[src/rtl/link_test_pkg.sv]
// Shared link-test definitions: checker state encoding, data width, default test-pattern seed.
// Used by both ends of the link so the pattern definition lives in one place.
package link_test_pkg;

    localparam int LINK_DATA_W = 32;
    localparam logic [LINK_DATA_W-1:0] LINK_SEED_DEFAULT = 32'hFFFF_FFFF;

    typedef enum logic [1:0] {
        ST_IDLE,
        ST_CHECK,
        ST_PASS,
        ST_FAIL
    } chk_state_t;

    // Test pattern is a down-counter; wraps from 0 to all-ones.
    function automatic logic [LINK_DATA_W-1:0] pattern_next(input logic [LINK_DATA_W-1:0] cur);
        return cur - LINK_DATA_W'(1);
    endfunction

endpackage

[src/rtl/link_pattern_gen.sv]
// Loadable 32-bit down-counter producing the link test pattern.
// Latency: value updates on the edge that samples load/step (load wins).
// Backpressure: none; step advances one word per asserted cycle.
module link_pattern_gen
    import link_test_pkg::*;
(
    input  logic                   clk,
    input  logic                   rst,
    input  logic                   load,
    input  logic [LINK_DATA_W-1:0] load_value,
    input  logic                   step,
    output logic [LINK_DATA_W-1:0] value
);

    always_ff @(posedge clk or negedge rst) begin
        if (!rst) begin
            value <= '0;
        end else if (load) begin
            value <= load_value;
        end else if (step) begin
            value <= pattern_next(value);
        end
    end

endmodule

[config.mk]
export PLATFORM = ihp-sg13g2
export DESIGN_NAME = link_pattern_gen
export DESIGN_NICKNAME = d
export VERILOG_FILES = /design/src/rtl/link_test_pkg.sv /design/src/rtl/link_pattern_gen.sv
export SDC_FILE = /design/constraint.sdc
export NUM_CORES = 1
export LEC_CHECK = 0
export ABC_AREA = 1
export CAP_MARGIN = 10
export CORE_MARGIN = 20
export CORE_UTILIZATION = 55
export DETAILED_ROUTE_END_ITERATION = 16
export DONT_BUFFER_PORTS = 1
export PLACE_DENSITY = 0.87
export SETUP_SLACK_MARGIN = 0.5
export SLEW_MARGIN = 25
export SYNTH_ARGS = -nofsm -noshare
export SYNTH_HDL_FRONTEND = slang
export SYNTH_SLANG_ARGS = --single-unit
[constraint.sdc]
create_clock -name clk -period 1.9 [get_ports clk]
set_input_delay 0.38 -clock clk [delete_from_list [all_inputs] [get_ports clk]]
set_output_delay 0.38 -clock clk [all_outputs]
set_load 0.01 [all_outputs]
==> flow_summary.json, run 1 <==
{
  "power.net_switching_w": 0.0003434,
  "yosysWarningCount": 1,
  "status": "complete, no violations",
  "die_width_um": 117.8,
  "dp_worst_setup_slack_ns": 0.01922,
  "htree_num_levels": 3,
  "synth.top_cell.area_share_pct": 47.12,
  "dp_hpwl_um": 5278,
  "finalWorstPathRequiredPeriod_ns": 1.842,
  "io_pins": 68,
  "timing.final.ws_setup_ns": 0.05827,
  "routabilityCongestion": 0.5441,
  "layout_top_registers": "value (32)",
  "antenna_cells_inserted": 0,
  "drt_first_iter_violations": 83,
  "slew_viol_final": 0,
  "synthTopCellsByArea": "dfrbpq_1 47%, o21ai_1 9.5%, a22oi_1 7.5%",
  "timing_worst_slew_pin_value_ns": 0.2879,
  "synthCells": 225,
  "power_report.internal_total_w": 0.001290,
  "numCtsBuffers": 9,
  "setup_total_negative_slack_ns": 0,
  "synth_area_leader_cell": "dfrbpq_1",
  "timing.critical_path.to_type": "register",
  "grt_use_total_pct": 7.597,
  "drv_cap": 0,
  "layoutNonFillerInstCount": 290,
  "postSynthNetCount": 261,
  "clock_tree.buffer_depth": 2,
  "fmax_mhz": 543.0,
  "filler_cell_count": 252,
  "power.switching_fraction_pct": 21.03,
  "total_power_divided_by_cell_area_nw_per_um2": 406.0,
  "clock_pin_slew_on_the_worst_setup_and_hold_paths_ns": 0.04,
  "mapped_area_um2": 3328,
  "synth.most_common_cell": "o21ai_1",
  "grt_pass1_vias": 1699,
  "seqPwrFrac_pct": 65.2,
  "insertion_delay_ns": 0.23,
  "hp-class": "in2async",
  "power.static_leakage_nw": 123.1,
  "critical_path_arrival_ns": 1.94,
  "combinationalPowerShare_pct": 11.0,
  "final-setup-viol-count": 0,
  "num_vias": 1767,
  "cts_tree": "built",
  "grt_setup_unrepaired": "yes",
  "clock_power_share_pct": 23.8,
  "synth_commonest_cells": "35 x o21ai_1, 32 x dfrbpq_1, 26 x nand2_1",
  "fin_crit_sh_pct": 96.93,
  "largest_register_ff_count": 32,
  "global_route_wire_length_before_repair_um": 11400,
  "timing.critical_path.required_ns": 2.00,
  "maxSlewHeadroom_pct": 88.52,
  "timing.setup.critical_path_class": "reg2reg",
  "synth_cell_type_count": 20,
  "grt_start_max_net_pins": 40,
  "final_nets": 321,
  "drc_errors": 0,
  "cp-start-kind": "register",
  "clockRootBuffer": "buf_4",
  "tapcell.inserted": 0,
  "cts.sink_count": 32,
  "ys_ff_latch": 32,
  "final_layout_size_suffix_gt1_share_pct": 20.34,
  "finalHoldWorstSlack_ns": 0.2497,
  "routed_wirelength_um": 7669,
  "coreArea_um2": 5550,
  "grt_antenna_before_repair": 0,
  "cp_max_fanout": 4,
  "synth_seq_area_share_pct": 47.12,
  "drt_pass1_iterations": 4,
  "ant_nets": 0,
  "finalHoldViolations": 0,
  "largest_register": "value",
  "postSynth.topFlopCell": "dfrbpq_1",
  "routedWlPerCell_um": 26.44,
  "ctsHoldBuffers": 0,
  "syn-mean-instance-area_um2": 14.79,
  "num_rows": 19,
  "post-place-cells": 234,
  "syn_to_final_growth_pct": 20.88,
  "floorplan.initialDensity_pct": 59.95,
  "detail_route.vias_per_cell": 6.093,
  "floorplan.die_area_um2": 13870,
  "worst_ir_drop_vdd_v": 0.002526,
  "drv_fanout": 0,
  "skew_ns": 0.004764,
  "gr-total-overflow": 0,
  "die_y_um": 117.8,
  "portBuffers": 0
}
[layer usage]
metal   vias up  wire length (um)  track usage, %
Metal3       48              3595           12.89
Metal4        0               218               0
Metal1      915                 -               -
Metal5        -                 0               0
Metal2      804              3855           18.12
[cells by family (layout without fill, tap and decap cells)]
group                  Yosys count  after routing  synth area share (%)
AND/OR/NAND/NOR                 74             74                 19.80
AO/OA/AOI/OAI                   69             69                 20.04
buffers and inverters           34             99                 6.054
flip-flops                      32             32                 47.12
XOR/XNOR                        16             16                 6.981
[critical path, cell delays in order (launching register included)]
cell and delay, ns:
dfrbpq_2 0.22, nor2_2 0.07, nand4_1 0.14, nor3_2 0.13, nand4_1 0.16, nor3_2 0.13, nand3_1 0.14, buf_2 0.12
nor2_2 0.06, nand2b_1 0.12, buf_1 0.10, buf_2 0.08, buf_8 0.07, a21oi_2 0.08, a21oi_2 0.04, o21ai_1 0.07
[cell type report]
type | instances | area (um^2) | share of cell area (%)
multi-input cells | 159 | 1628 | 40.46
flip-flops and latches | 32 | 1571 | 39.06
repair buffers | 58 | 506.2 | 12.58
clock buffers | 16 | 181.4 | 4.511
inverters | 25 | 136.1 | 3.383
[cells in the final DEF (no fill, tap or decap)]
cell type,instances
nor2b_2,2
nand2b_1,6
dfrbpq_2,2
a21oi_1,7
nand3_1,9
nor2_1,5
buf_1,45
dfrbpq_1,30
nand2_1,18
o21ai_1,35
nand2_2,11
xnor2_1,11
nor2b_1,4
xor2_1,5
inv_1,25
nand2b_2,1
a22oi_1,23
buf_8,3
nor3_2,4
nor3_1,4
and2_1,2
buf_4,10
nor2_2,6
buf_2,16
nand4_1,2
a21oi_2,4
[path summary, 6_finish.rpt]
check	from	end	slack, ns	cells after the start
worst max-delay path	value[1]	value[16]	0.06	15
min in group clk	load_value[16]	value[16]	0.29	2
max in group asynchronous	rst	value[12]	1.62	0
worst min register to register	value[16]	value[16]	0.35	2
worst min-delay path	rst	value[25]	0.25	0
worst max register to register	value[1]	value[16]	0.06	15
[power groups by stage]
stage | Sequential [W] | Combinational [W] | Clock (W)
6_report | 0.00106 | 0.000180 | 0.000389
5_1_grt | 0.00108 | 0.000199 | 0.000426
4_1_cts | 0.00107 | 0.000163 | 0.000395
3_5_place_dp | 0.00108 | 0.000152 | 0
3_3_place_gp | 0.00107 | 0.000148 | 0
2_1_floorplan | 0.00106 | 0.000124 | 0
[through the flow]
stage | power [W] | util, % | cell area (um^2)
after global placement | 0.001222 | 61.20 | 3397
after floorplan | 0.001182 | - | 3331
final | 0.001633 | 72.47 | 4023
after detailed placement | 0.001227 | 61.20 | 3397
after CTS | 0.001625 | 69.43 | 3854
after global routing | 0.001700 | 72.47 | 4023
[timing repair]
action	4_1_cts	5_1_grt
cloned	0	0
pin swaps	9	15
setup endpoints to repair	17	25
setup buffers	33	7
gates resized for setup	10	28
Note: power is estimated with default switching activity, not from simulation.
==> run 2: changes to the inputs <==
CORE_UTILIZATION = 36   (was 55)
PLACE_DENSITY = 0.64   (was 0.87)
==> run 2 against run 1 <==
Compared with the run above: the run now ends with setup timing unresolved; utilization down 25 points; clock skew about the same; wire length up 9.6%; first-iteration DRC count up 23%; largest power group unchanged.
==> flow_summary.json, run 2 (synthesis gave the netlist of run 1 again) <==
{
  "largest_register": "value",
  "fin_crit_sh_pct": 105.0,
  "drt_pass1_iterations": 4,
  "clockRootBuffer": "buf_4",
  "slew_viol_final": 0,
  "timing.critical_path.to_type": "register",
  "num_rows": 24,
  "grt_setup_unrepaired": "yes",
  "portBuffers": 0,
  "total_power_divided_by_cell_area_nw_per_um2": 398.1,
  "skew_ns": 0.004744,
  "finalWorstPathRequiredPeriod_ns": 1.995,
  "multiInputGateArea_um2": 1613,
  "cp_slowest_stage_delay_ns": 0.22,
  "drv_cap": 0,
  "filler_cell_count": 538,
  "dp_worst_setup_slack_ns": -0.01285,
  "routed_wirelength_um": 8409,
  "final_layout_size_suffix_gt1_share_pct": 20.71,
  "grt_pass1_vias": 1763,
  "cts.sink_count": 32,
  "antenna_cells_inserted": 0,
  "floorplan.die_area_um2": 18530,
  "drc_errors": 0,
  "final_util_pct": 47.74,
  "cts_tree": "built",
  "critical_path_arrival_ns": 2.10,
  "worst_path_most_repeated_cell": "buf_2",
  "worst_ir_drop_vdd_v": 0.002821,
  "register_area_um2": 1571,
  "placed_area_um2": 3413,
  "clock_tree.buffer_depth": 2,
  "coreArea_um2": 8666,
  "routabilityCongestion": 0.5092,
  "clock_pin_slew_on_the_worst_setup_and_hold_paths_ns": 0.04,
  "num_vias": 1781,
  "io_pins": 68,
  "grt_start_max_net_pins": 40,
  "hp-class": "in2async",
  "cp-start-kind": "register",
  "mostFrequentLayoutCell": "buf_1",
  "status": "complete, but fails checks",
  "final-setup-viol-count": 4,
  "global_route_wire_length_before_repair_um": 12350,
  "insertion_delay_ns": 0.22,
  "ctsHoldBuffers": 0,
  "delay_heaviest_family_cp": "buffers and inverters",
  "dp_hpwl_um": 5731,
  "power.static_leakage_nw": 301.2,
  "routedWlPerCell_um": 27.21,
  "floorplan.initialDensity_pct": 38.40,
  "ant_nets": 0,
  "htree_num_levels": 3,
  "numCtsBuffers": 9,
  "timing.critical_path.slowest_stage_cell": "dfrbpq_2",
  "die_width_um": 136.1,
  "failed_checks": "setup timing",
  "drt_first_iter_violations": 102,
  "detail_route.vias_per_cell": 5.764,
  "fmax_mhz": 501.2,
  "timing.critical_path.required_ns": 2.00,
  "syn_to_final_growth_pct": 24.32,
  "layout_top_registers": "value (32)",
  "worst-path-buf-inv": 19,
  "timing_worst_slew_pin_value_ns": 0.3053,
  "timing.setup.critical_path_class": "reg2reg",
  "design_area_um2": 4137,
  "largest_register_ff_count": 32,
  "finalHoldViolations": 0,
  "grt_use_total_pct": 6.298,
  "timing.final.ws_setup_ns": -0.09510,
  "grt_antenna_before_repair": 0,
  "gr-total-overflow": 0,
  "layout_common_cells": "57 x buf_1, 35 x o21ai_1, 30 x dfrbpq_1, 24 x inv_1, 24 x buf_2",
  "drv_fanout": 0,
  "cp_max_fanout": 4,
  "timing.critical_path.cells": "nor2_2 > buf_1 > buf_1 > buf_1 > buf_1 > buf_1 > buf_2 > buf_2 > buf_2 > buf_2 > buf_1 > buf_1 > buf_2 > buf_2 > buf_2 > buf_2 > buf_2 > buf_1 > buf_1 > buf_2 > nand2_2 > o21ai_1 > and2_1 > o21ai_1",
  "maxSlewHeadroom_pct": 87.82,
  "die_y_um": 136.1,
  "final_nets": 340,
  "tapcell.inserted": 0
}
run 2: cell count changes in the layout (fill, tap and decap cells not counted), sizes merged:
cell	before	now
buf	74	93
run 2: path summary, 6_finish.rpt:
path	depth (start not counted)	to	slack, ns	from
min in group clk	2	value[11]	0.31	load
hold / removal	0	value[29]	0.26	rst
setup reg to reg	24	value[4]	-0.1	value[1]
setup / recovery	24	value[4]	-0.1	value[1]
hold reg to reg	2	value[16]	0.36	value[16]
max in group asynchronous	0	value[12]	1.61	rst
run 2: metrics by stage:
stage | setup TNS, ns | instances | hold slack, ns | total power, W
6_report | -0.2413 | 309 | 0.2558 | 0.001647
5_1_grt | -2.161 | 309 | 0.2403 | 0.001724
4_1_cts | 0 | 301 | 0.2609 | 0.001645
3_5_place_dp | -0.01426 | 236 | 0.3535 | 0.001231
3_3_place_gp | 0 | 236 | 0.3500 | 0.001229
2_1_floorplan | -1.315 | 225 | 0.3133 | 0.001182
run 2: timing repair:
action,4_1_cts,5_1_grt
resized for setup,17,23
setup buffers,49,8
pin swaps,10,14
endpoints found under the setup margin,19,26
gates cloned,0,0
run 2: final cells by class:
cell class              instances  share of cell area (%)
flip-flops and latches         32                   37.98
multi-input cells             159                   38.99
inverters                      25                   3.333
clock buffers                  16                   4.386
repair buffers                 77                   15.31
run 2: report_power, final:
group | internal, W | total (W) | switching [W]
Clock | 0.000214 | 0.000383 | 0.000169
Combinational | 0.0000965 | 0.000200 | 0.000103
Sequential | 0.000991 | 0.00106 | 0.0000734
Total | 0.00130 | 0.00165 | 0.000345
run 2: worst reg2reg max path, stage by stage (launching register included):
cell      delay (ns)
dfrbpq_2        0.22
nor2_2          0.07
buf_1           0.08
buf_1           0.06
buf_1           0.07
buf_1           0.07
buf_1           0.07
buf_2           0.07
buf_2           0.07
buf_2           0.07
buf_2           0.07
buf_1           0.06
buf_1           0.06
buf_2           0.07
buf_2           0.07
buf_2           0.07
buf_2           0.07
buf_2           0.07
buf_1           0.06
buf_1           0.06
buf_2           0.08
nand2_2         0.06
o21ai_1         0.10
and2_1          0.11
o21ai_1         0.05
run 2: metal layers:
| layer | track usage (%) | wire length [um] | up-vias |
|---|---|---|---|
| Metal1 | - | - | 953 |
| Metal2 | 16.10 | 4438 | 806 |
| Metal3 | 9.839 | 3813 | 22 |
| Metal4 | 0 | 157 | 0 |
| Metal5 | 0 | 0 | - |
